--- src/rtl/clock_pkg.sv ---
// clock_pkg: shared digit width, MSF field maxima/limits and a digit-unpacking helper
package clock_pkg;
  localparam int DIGIT_W = 4;
  localparam logic [2*DIGIT_W-1:0] SEC_MAX     = {4'd5, 4'd9};
  localparam logic [2*DIGIT_W-1:0] MIN_MAX     = {4'd5, 4'd9};
  localparam logic [2*DIGIT_W-1:0] HOUR_MAX    = {4'd2, 4'd9};
  localparam logic [2*DIGIT_W-1:0] HOUR_LIMIT  = {4'd2, 4'd3};
  localparam logic [2*DIGIT_W-1:0] DAY_MAX     = {4'd3, 4'd9};
  localparam logic [2*DIGIT_W-1:0] DAY_LIMIT   = {4'd3, 4'd1};
  localparam logic [2*DIGIT_W-1:0] MONTH_MAX   = {4'd1, 4'd9};
  localparam logic [2*DIGIT_W-1:0] MONTH_LIMIT = {4'd1, 4'd2};
  // Digit k of a packed vector of w-bit digits, zero-extended to 16 bits
  function automatic logic [15:0] get_digit(input logic [63:0] vec, input int k, input int w);
    return 16'((vec >> (k * w)) & ((64'd1 << w) - 64'd1));
  endfunction
endpackage

--- src/rtl/chain_digit.sv ---
// chain_digit: one digit register with load, field wrap, carry and borrow
module chain_digit #(
  parameter int WIDTH = 4,
  parameter logic [WIDTH-1:0] MAX = '1
) (
  input  logic             clk_i,
  input  logic             rst_i,
  input  logic             carry_in,
  input  logic             borrow_in,
  input  logic             load,
  input  logic             wrap,
  input  logic [WIDTH-1:0] load_val,
  input  logic [WIDTH-1:0] wrap_val,
  output logic [WIDTH-1:0] value,
  output logic             at_max,
  output logic             at_zero
);
  logic [WIDTH-1:0] value_d, value_q;
  assign value   = value_q;
  assign at_max  = value_q == MAX;
  assign at_zero = value_q == '0;
  // Next digit: load beats whole-field wrap beats carry/borrow
  always_comb begin
    value_d = load      ? load_val :
              wrap      ? wrap_val :
              carry_in  ? (at_max ? '0 : value_q + 1'b1) :
              borrow_in ? (at_zero ? MAX : value_q - 1'b1) : value_q;
  end
  // Digit register
  always_ff @(posedge clk_i) begin
    value_q <= rst_i ? '0 : value_d;
  end
endmodule

--- src/rtl/digit_chain.sv ---
// digit_chain: cascaded BCD-style digit counter with limit wrap and checked load; DIGIT_CHAIN_DOWN_EN adds count-down
module digit_chain
  import clock_pkg::*;
#(
  parameter int DIGITS = 2,
  parameter int WIDTH  = 4,
  parameter logic [DIGITS*WIDTH-1:0] MAX_VEC   = {4'd5, 4'd9},
  parameter logic [DIGITS*WIDTH-1:0] LIMIT_VEC = MAX_VEC
) (
  input  logic                    clk_i,
  input  logic                    rst_i,
  input  logic                    inc_i,
`ifdef DIGIT_CHAIN_DOWN_EN
  input  logic                    dec_i,
`endif
  input  logic                    load_i,
  input  logic [DIGITS*WIDTH-1:0] load_value_i,
  output logic [DIGITS*WIDTH-1:0] value_o,
  output logic                    ovf_o,
  output logic                    unf_o,
  output logic                    load_err_o
);
  logic              dec, up, dn, at_limit, load_err_d, load_err_q;
  logic [DIGITS-1:0] at_max, at_zero, carry, borrow, bad;
`ifdef DIGIT_CHAIN_DOWN_EN
  assign dec = dec_i;
`else
  assign dec = 1'b0;
`endif
  // A load or reset suppresses counting; inc and dec together cancel
  assign up       = inc_i & ~dec & ~load_i & ~rst_i;
  assign dn       = dec & ~inc_i & ~load_i & ~rst_i;
  // Digits are in range, so a numeric compare equals a digit-wise one; above-limit loads wrap too
  assign at_limit = value_o >= LIMIT_VEC;
  assign ovf_o    = up & at_limit;
  assign unf_o    = dn & (&at_zero);
  // Ripple carry/borrow prefixes across the digits
  always_comb begin
    carry[0]  = up & ~at_limit;
    borrow[0] = dn & ~(&at_zero);
    for (int k = 1; k < DIGITS; k++) begin
      carry[k]  = carry[k-1] & at_max[k-1];
      borrow[k] = borrow[k-1] & at_zero[k-1];
    end
  end
  for (genvar g = 0; g < DIGITS; g++) begin : g_digit
    localparam logic [WIDTH-1:0] MX = WIDTH'(get_digit(64'(MAX_VEC), g, WIDTH));
    localparam logic [WIDTH-1:0] LM = WIDTH'(get_digit(64'(LIMIT_VEC), g, WIDTH));
    logic [WIDTH-1:0] lv;
    assign lv     = WIDTH'(get_digit(64'(load_value_i), g, WIDTH));
    assign bad[g] = lv > MX;
    chain_digit #(.WIDTH(WIDTH), .MAX(MX)) u_digit (
      .clk_i    (clk_i),
      .rst_i    (rst_i),
      .carry_in (carry[g]),
      .borrow_in(borrow[g]),
      .load     (load_i),
      .wrap     (ovf_o | unf_o),
      .load_val (bad[g] ? '0 : lv),
      .wrap_val (ovf_o ? '0 : LM),
      .value    (value_o[g*WIDTH +: WIDTH]),
      .at_max   (at_max[g]),
      .at_zero  (at_zero[g])
    );
  end
  // Flag a load that had any digit replaced
  always_comb begin
    load_err_d = load_i & (|bad);
  end
  // One-cycle load error register
  always_ff @(posedge clk_i) begin
    load_err_q <= rst_i ? 1'b0 : load_err_d;
  end
  assign load_err_o = load_err_q;
endmodule

--- config.mk ---
export PLATFORM = asap7
export DESIGN_NAME = digit_chain
export DESIGN_NICKNAME = d
export VERILOG_FILES = /design/src/rtl/clock_pkg.sv /design/src/rtl/chain_digit.sv /design/src/rtl/digit_chain.sv
export SDC_FILE = /design/constraint.sdc
export NUM_CORES = 1
export LEC_CHECK = 0
export BUFFER_PORTS_ARGS = -buffer_cell BUFx4_ASAP7_75t_R
export CORE_MARGIN = 1.2
export CORE_UTILIZATION = 50
export CORNER = BC
export CTS_CLUSTER_SIZE = 8
export DETAILED_ROUTE_END_ITERATION = 10
export GPL_ROUTABILITY_DRIVEN = 0
export MAX_ROUTING_LAYER = M5
export PLACE_DENSITY = 0.74
export RECOVER_POWER = 25
export SLEW_MARGIN = 15
export SYNTH_ARGS = -nofsm -noshare
export SYNTH_HDL_FRONTEND = slang
export SYNTH_HIERARCHICAL = 1
export SYNTH_MINIMUM_KEEP_SIZE = 0
export SYNTH_SLANG_ARGS = --single-unit
--- constraint.sdc ---
# times in ps, capacitances in fF
create_clock -name clk_i -period 610 [get_ports clk_i]
set_clock_uncertainty 20 [all_clocks]
set_input_delay 61 -clock clk_i [delete_from_list [all_inputs] [get_ports clk_i]]
set_output_delay 61 -clock clk_i [all_outputs]
set_load 3 [all_outputs]
# Yosys cells after proc, flatten, opt, wreduce, memory -nomap -nowiden
# Cells that the tools add are included.
# totals
ff_bits	9
inputBits	12
# classes
addsub	2
n_lt_le_gt_ge	3
bitwise_logic	9
n_mux	10
eq_ne	2
n_reduce_logical	3
# ops
op	n
$mux W4	10
$add A4 B1 Y4 const B	2
$ge A8 B7 Y1 const B	1
$and A1 B1 Y1	6
$reduce_bool A3 Y1	2
$eq A4 B3 Y1 const B	1
$eq A4 B4 Y1 const B	1
$gt A4 B3 Y1 const B	1
$gt A4 B4 Y1 const B	1
$not A1 Y1	3
$reduce_or A2 Y1	1

# Depth between registers and ports, before layout
# Gate-level depths: netlist of run 1.
# logic_depth
depth_word	8
depth_mapped	11
depth_no_buf	9

# Hierarchy
# Netlist of run 1, hierarchy kept.
# by_module_without_submodules
module	cells_each	instances	seq_area_each_um2	area_per_inst_um2
chain_digit at g_digit[1].u_digit	58	1	1.166	6.619
chain_digit at g_digit[0].u_digit	58	1	1.166	6.488
digit_chain	28	1	0.292	2.756

# Least setup slack after synthesis of run 1
# OpenSTA, ideal clock, no wires.
# synth_timing
path_type	register -> register
startpoint	register g_digit[0].u_digit.value_q[1]
endpoint	register g_digit[0].u_digit.value_q[1]
setup_ps	9.2
n_path_buf	1
t_arrival_ps	239.6
path_stages_with_launch	11
synth_period_minus_slack_ps	268.8
slack_ps	341.2
cell_sequence	DFFHQNx1 INVx2 OR3x1 AO221x2 NOR2x1 BUFx4f INVx1 OA211x2 OR3x1 AO221x1 AO32x1
# synth_between
elab_cells_between_ends	11
classes_between	1 x add/sub; 1 x order compare; 1 x eq/ne; 4 x mux; 3 x bitwise; 1 x reduce/logical
# synth_rtl
item	line_no	source
from (decl)	chain_digit.sv:18	logic [WIDTH-1:0] value_d, value_q;
from (signal assigned)	chain_digit.sv:31	value_q <= rst_i ? '0 : value_d;
$ge A8 B7 Y1	digit_chain.sv:34	assign at_limit = value_o >= LIMIT_VEC;
$not A1 Y1	digit_chain.sv:39	carry[0] = up & ~at_limit;
$and A1 B1 Y1	digit_chain.sv:39	
via carry[0]	digit_chain.sv:24	logic [DIGITS-1:0] at_max, at_zero, carry, borrow, bad;
$reduce_bool A3 Y1 (no line)	-	
# The timed path passes the listed nets, and every way through them passes these cells. The select of a mux whose other input is x is not followed.
# A chain may end at the register's enable or synchronous reset.

# Worst setup path in the final report of run 1
# layout_timing
startpoint	register g_digit[0].u_digit.value_q[0]
endpoint	output ovf_o
# layout_between
elab_chain_len	2
# layout_rtl
item	line_no	source
$ge A8 B7 Y1	digit_chain.sv:34	
$and A1 B1 Y1	digit_chain.sv:35	assign ovf_o = up & at_limit;
to (decl)	digit_chain.sv:19	output logic ovf_o,
# No other way between the ends.

==> results of run 1 <==
-- path summary, 6_finish.rpt --
path	start	end	slack, ps	depth (start not counted)
min	rst_i	g_digit[1].u_digit/value[3]	25	2
min reg2reg	g_digit[1].u_digit/value[3]	g_digit[1].u_digit/value[3]	39	2
max	g_digit[0].u_digit/value[0]	ovf_o	312	5
max reg2reg	g_digit[0].u_digit/value[0]	g_digit[0].u_digit/value[1]	322	9
-- routing by layer --
layer	track usage	vias up	share of wire
M1	-	544	-
M2	0.1527	696	0.45
M3	0.1086	77	0.45
M4	0.01054	8	0.089
M5	0.01143	0	0.013
M6	-	0	0
M7	-	-	0
-- power breakdown --
group          internal (µW)  switching [µW]  total (µW)
clock                   8.68            8.29        17.0
combinational           20.5            16.5        37.0
sequential              24.7            4.17        28.9
-- state kept, by name, summed over array words and instances, names as in the netlist --
| signal | count |
|---|---|
| load_err_o | 1 |
| g_digit.u_digit/value | 8 |
-- stage by stage --
stage | power (µW) | area, µm² | std cells
CTS | 83.05 | 18.74 | 207
detailed placement | 66.58 | 18.44 | 203
floorplan | 59.88 | 16.02 | 150
finish | 82.81 | 18.68 | 207
global route | 85.78 | 18.68 | 207
global placement | 66.36 | 18.44 | 203
-- placed cells by master (no fill, tap or decap), drive strengths merged --
cell type and n:
AOI211 3, BUF 25, NAND2 2, AND3 10
XNOR2 3, INV 25, OR4 3, AO221 5
OR3 6, NOR2 7, OR5 1, AOI221 1
OR2 3, NOR3 2, AND2 12, OA31 1
OA21 10, DFFHQN 9, TIELO 9, AO21 7
AND4 4, OA211 9, AOI21 4, AO32 3
OAI21 3
-- worst reg2reg max path, delay by kind of cell (launching register included) --
family                 cells  stage delay [ps]
and+or+nand+nor            3               69
DFF                        1               69
buffers and inverters      2               29
AOI/OAI and AO/OA          4              101
-- cell type report --
class	count	area, µm²	area share
tap	40	1.166	0.06245
tie	9	0.3937	0.02108
clock buffer	4	0.2916	0.01561
multi-input combinational	99	10.82	0.5792
sequential	9	2.624	0.1405
inverter	25	1.268	0.06792
timing repair buffer	21	2.114	0.1132
==> impl_metrics.ini, run 1 <==
[worst_setup_path]
cp_max_fo = 17
crit_slowest_cell = DFFHQNx1
slowest_delay_ps = 69
worst_ep_required_time_ps = 529
path_buf_inv = 2
critPathKind = reg2out
worstPathArrival_ps = 217
crit_chain = INVx6 -> OR3x1 -> AO221x2 -> AND2x4 -> BUFx4
start_kind = flop
cpLargestDelayFamily = flip-flops
worstSetupEndpointType = primary output

[clock_tree]
cts_sinks = 9
cts_buffer_depth = 2
cts_setup_buffers = 0
clk_pin_slew_ps = 14
numCtsBuffers = 3
root_buffer = BUFx2
cts_tree = built
ctsResizeCount = 0
clk_latency_ps = 29
cts_hold_buf = 0
htree_num_levels = 1

[layout]
diodes = 0
nets = 180
final_util = 0.6279
synthToLayoutAreaGrowth_pct = 19.16
num-fill-cells = 178
drive_gt1_frac = 0.4311

[routing]
dr.pass1.iters = 2
vias = 1325
via_per_inst = 6.401
antenna_left = 0
drt_iter0_drc = 22
drc = 0
m2_length_um = 137
wl_m4_um = 27
m3_length_um = 137
wl_per_cell_um = 1.473
drt_wl_total_um = 305

[timing]
final_hold_viol_count = 0
hold_ws_ps = 25.45
worstMarginPinSlew_ps = 77.21
max_slew_margin = 0.7587
fmax_mhz = 3351
slew_viol_final = 0
setup_slack_ps = 311.6
period_needed_ps = 298.4
setup_viol = 0
fin_setup_tns_ps = 0
grt_setup_unrepaired = false
fin_crit_sh = 0.4892

[place]
pre_cts_ws_ps = 320.2
io_buffers = 21
dpl.hpwl_um = 240.2

[yosys]
syn-cell-area_um2 = 15.67
yosysWarnings = 34
syn_inst = 142
avgSynthCellArea_um2 = 0.1104

[floorplanning]
die_w_um = 7.998
core_um2 = 29.74
start_util = 0.5270
die_area_um2 = 63.97
io_pins = 23
die_y_um = 7.998
rows = 20

[grt]
track_usage = 0.07609
overflow = 0
grt_max_degree = 18
grt_pass1_vias = 1223
grt_pass1_wl_um = 524

[min_path]
hold_class = in2reg

[power]
leakage_uw = 0.01149
power.density_nw_per_um2 = 4434
peakVddDrop_mv = 1.679

[run_status]
run_status = completed

[job]
drv_cap = 0
Power figures use the tool's default switching activity.
==> run 2, diff against run 1 <==
Clock period 610 ps to 295 ps, I/O delays scaled along.
==> run 2 against run 1 <==
Net effect: sequential share of layout area down 0.53 points; combinational power up 130%; sequential power up 91%; hold slack worse by 23 ps; first-iteration DRC count rose to 2.5 times the previous value; power up 130%; via count up 3.9%; critical path type is now reg2reg; critical endpoint is now g_digit[0].u_digit/value[2].
==> impl_metrics.ini, run 2 (same netlist as run 1, synthesis figures left out) <==
[grt]
overflow = 0
grt_pass1_vias = 1241
grt_pass1_wl_um = 562
track_usage = 0.08202
grt_max_degree = 18

[layout]
final_util = 0.6525
multi_input_area_um2 = 10.82
finalNonFillerCells = 214
largest_register_ffs = 8
regArea_um2 = 2.624
final_common_cell = BUFx4
nets = 187
synthToLayoutAreaGrowth_pct = 23.81
drive_gt1_frac = 0.4540
fin_area_um2 = 19.41
diodes = 0
num-fill-cells = 179
final_cell_mix = BUFx4, INVx1, AND2x2, AND3x1, OA21x2

[routing]
drc = 0
dr.pass1.iters = 5
drt_wl_total_um = 325
vias = 1377
antenna_left = 0
via_per_inst = 6.435
wl_per_cell_um = 1.519
drt_iter0_drc = 56

[power]
peakVddDrop_mv = 4.998
pwr-share-clk = 0.281
total_power_uw = 194.6
p_int_uw = 132.4
swShare = 0.3196
power.density_nw_per_um2 = 10030
seqPwrFrac = 0.284
leakage_uw = 0.01231
p_comb_frac = 0.435
p_switching_uw = 62.19

[floorplanning]
io_pins = 23
core_um2 = 29.74
die_w_um = 7.998
start_util = 0.5270
rows = 20
die_area_um2 = 63.97
die_y_um = 7.998

[clock_tree]
root_buffer = BUFx2
cts_tree = built
clk_latency_ps = 30
cts_setup_buffers = 0
cts_buffer_depth = 2
numCtsBuffers = 3
clk_pin_slew_ps = 16
cts_sinks = 9
htree_num_levels = 1

[timing]
worstMarginPinSlew_ps = 45.88
grt_setup_unrepaired = false
final_hold_viol_count = 0
max_slew_margin = 0.8566
fin_setup_tns_ps = 0
fin_crit_sh = 0.9324
slew_viol_final = 0
setup_viol = 0
period_needed_ps = 275.1
fmax_mhz = 3636

[min_path]
hold_class = in2reg
min-delay-start = load_value_i[3]
hold_depth = 3

[worst_setup_path]
cp_max_fo = 17
worst_ep_required_time_ps = 302
worstSetupEndpointType = flop
worstPathArrival_ps = 282
worstReg2RegStart = g_digit[0].u_digit/value[1]
start_kind = flop
critPathKind = reg2reg
reg2reg_depth = 8
cp-startpoint = g_digit[0].u_digit/value[1]

[job]
drv_cap = 0

[place]
placed_cells = 209
io_buffers = 21
placed_area_um2 = 18.97
dpl.hpwl_um = 261.1

[run_status]
run_status = completed
run 2: cell types whose count changed in the layout (fill, tap and decap cells not counted), sizes merged:
cell,delta
BUF,+7
run 2: path summary, 6_finish.rpt:
check	end	slack [ps]
min reg2reg	g_digit[1].u_digit/value[1]	38
min	load_err_o	2
max reg2reg	g_digit[0].u_digit/value[2]	20
max	g_digit[0].u_digit/value[2]	20
run 2: layout make-up:
type / instances / share of cell area
multi-input cells: 99 / 0.5575
repair buffers: 28 / 0.1397
flip-flops and latches: 9 / 0.1352
inverters: 25 / 0.06386
well taps: 40 / 0.06011
clock buffers: 4 / 0.02329
tie cells: 9 / 0.02029
run 2: what timing repair did:
| item | in CTS | in global routing |
|---|---|---|
| hold endpoints to repair | 3 | 0 |
| hold buffers | 1 | 0 |
| gates resized for setup | 0 | 0 |
| setup endpoints to repair | 0 | 0 |
run 2: power by group through the flow:
stage	clock network, µW	registers (µW)	logic [µW]
floorplan	0	56.0	67.8
global placement	0	57.0	83.9
detailed placement	0	57.1	84.3
CTS	54.9	55.7	84.8
global route	57.0	55.5	88.3
finish	54.7	55.3	84.6
run 2: worst max-delay path, stage by stage (launching register included):
cell and delay [ps]:
DFFHQNx1 51, INVx2 18, OR3x1 23, AO221x2 31, AND2x4 25, OR4x1 39
OA211x2 32, OA21x2 13, OA21x2 16
run 2: metrics by stage:
step	worst slack (ps)	hold slack (ps)
after floorplan	26.24	4.234
after global placement	24.05	25.64
after detailed placement	19.75	26.07
after CTS	23.46	2.271
after global routing	12.40	1.712
final	19.94	2.052
run 2: routing by layer:
layer  vias to the layer above  global-route usage  wire length, µm
M7                           -                   -                0
M6                           0                   -                0
M5                           0             0.01714                7
M4                          13             0.01984               38
M3                         105              0.1157              150
M2                         701              0.1545              129
M1                         558                   -                -
==> run 3, diff against run 2 <==
Settings changed: GPL_TIMING_DRIVEN from default to 0.
==> run 3 against run 2 <==
Net effect: sequential share of layout area down 0.18 points; die area unchanged; final cell count up 0.93%; via count down 2.3%; utilization up 0.88 points; maximum frequency down 0.58%; largest cell class unchanged; register-to-register slack worse by 2 ps; count of clock-buffer cells in the layout unchanged; power down 8.8%.
==> impl_metrics.ini, run 3 (same netlist as run 1, synthesis figures left out) <==
[layout]
regArea_um2 = 2.624
final_common_cell = BUFx4
nets = 189
drive_gt1_frac = 0.4659
diodes = 0
num-fill-cells = 194
synthToLayoutAreaGrowth_pct = 25.48
finalNonFillerCells = 216
final_util = 0.6613
largest_register_ffs = 8
final_cell_mix = BUFx4, INVx1, AND2x2, AND3x1, OA21x2
multi_input_area_um2 = 10.82

[routing]
wl_m4_um = 24
drt_iter0_drc = 30
drt_wl_total_um = 308
vias = 1346
m2_length_um = 139
drc = 0
top_layer = M5
antenna_left = 0
dr.pass1.iters = 3
via_per_inst = 6.231
wl_per_cell_um = 1.426
m3_length_um = 138

[worst_setup_path]
critPathKind = reg2reg
crit_chain = INVx2 -> OR3x1 -> AO221x2 -> NOR3x1 -> INVx1 -> AO32x1 -> OR4x1 -> AO21x1 -> AOI21x1
slowest_delay_ps = 52
worstSetupEndpointType = flop
start_kind = flop
worst_ep_required_time_ps = 296
cp_max_fo = 8
worstPathArrival_ps = 277
crit_slowest_cell = DFFHQNx1

[clock_tree]
root_buffer = BUFx2
ctsResizeCount = 0
clk_pin_slew_ps = 15
cts_buffer_depth = 2
cts_setup_buffers = 0
cts_sinks = 9
htree_num_levels = 1
cts_tree = built
clk_latency_ps = 29
numCtsBuffers = 3

[timing]
hold_ws_ps = 2.666
slew_viol_final = 0
max_slew_margin = 0.8748
fmax_mhz = 3614
grt_setup_unrepaired = false
final_hold_viol_count = 0
worstMarginPinSlew_ps = 40.06
fin_setup_tns_ps = 0
period_needed_ps = 276.7
fin_crit_sh = 0.9379
setup_viol = 0

[floorplanning]
die_y_um = 7.998
die_w_um = 7.998
io_pins = 23
start_util = 0.5270
core_um2 = 29.74
die_area_um2 = 63.97
rows = 20

[place]
io_buffers = 21
dpl.hpwl_um = 244.7
placed_cells = 211

[power]
power.density_nw_per_um2 = 9025
peakVddDrop_mv = 3.830
leakage_uw = 0.01263

[min_path]
hold_class = in2reg

[job]
drv_cap = 0

[grt]
track_usage = 0.07875
grt_pass1_wl_um = 530
overflow = 0
grt_pass1_vias = 1245
grt_max_degree = 11

[run_status]
run_status = completed
==> run 3: final cells by class <==
class	count	area share
Multi-Input combinational cell	99	0.5500
Sequential cell	9	0.1334
Timing Repair Buffer	22	0.1127
Inverter	25	0.06523
Tap cell	40	0.05930
Buffer	8	0.04448
Tie cell	9	0.02001
Clock buffer	4	0.01483
==> run 3: worst paths after layout <==
check | startpoint | endpoint | slack, ps | depth (start not counted)
max | g_digit[0].u_digit/value[1] | g_digit[1].u_digit/value[3] | 18 | 9
min | load_value_i[3] | load_err_o | 3 | 3
max reg2reg | g_digit[0].u_digit/value[1] | g_digit[1].u_digit/value[3] | 18 | 9
min reg2reg | g_digit[1].u_digit/value[1] | g_digit[1].u_digit/value[1] | 35 | 2
==> run 3: timing repair <==
action	4_1_cts	5_1_grt
hold buffers	1	0
hold endpoints to repair	3	0
setup endpoints to repair	0	0
==> run 3: per-layer routing <==
metal / vias to the layer above / track usage
M4: 9 / 0.01550
M7: - / -
M6: 0 / -
M1: 562 / -
M5: 0 / 0.02095
M2: 706 / 0.1543
M3: 69 / 0.1053
==> run 3: report_power, final <==
| part | switching (µW) | total [µW] | internal, µW |
|---|---|---|---|
| logic | 40.0 | 86.9 | 46.8 |
| registers | 3.91 | 55.0 | 51.0 |
| clock network | 17.7 | 35.7 | 18.0 |
| total | 61.7 | 178 | 116 |
==> run 3: through the flow <==
| stage | setup WS, ps | area (µm²) | power [µW] |
|---|---|---|---|
| after CTS | 21.11 | 19.70 | 178.4 |
| final | 18.33 | 19.67 | 177.5 |
| after global routing | 9.946 | 19.67 | 184.0 |
| after detailed placement | 16.07 | 19.33 | 143.1 |
| after floorplan | 26.24 | 16.02 | 123.8 |
| after global placement | 16.83 | 19.33 | 142.6 |
==> run 3: worst max-delay path: cells and delay by family (launching register included) <==
family                 cells  cell delay, ps
AOI/OAI and AO/OA          4              83
DFF                        1              52
buffers and inverters      2              40
and+or+nand+nor            3              70
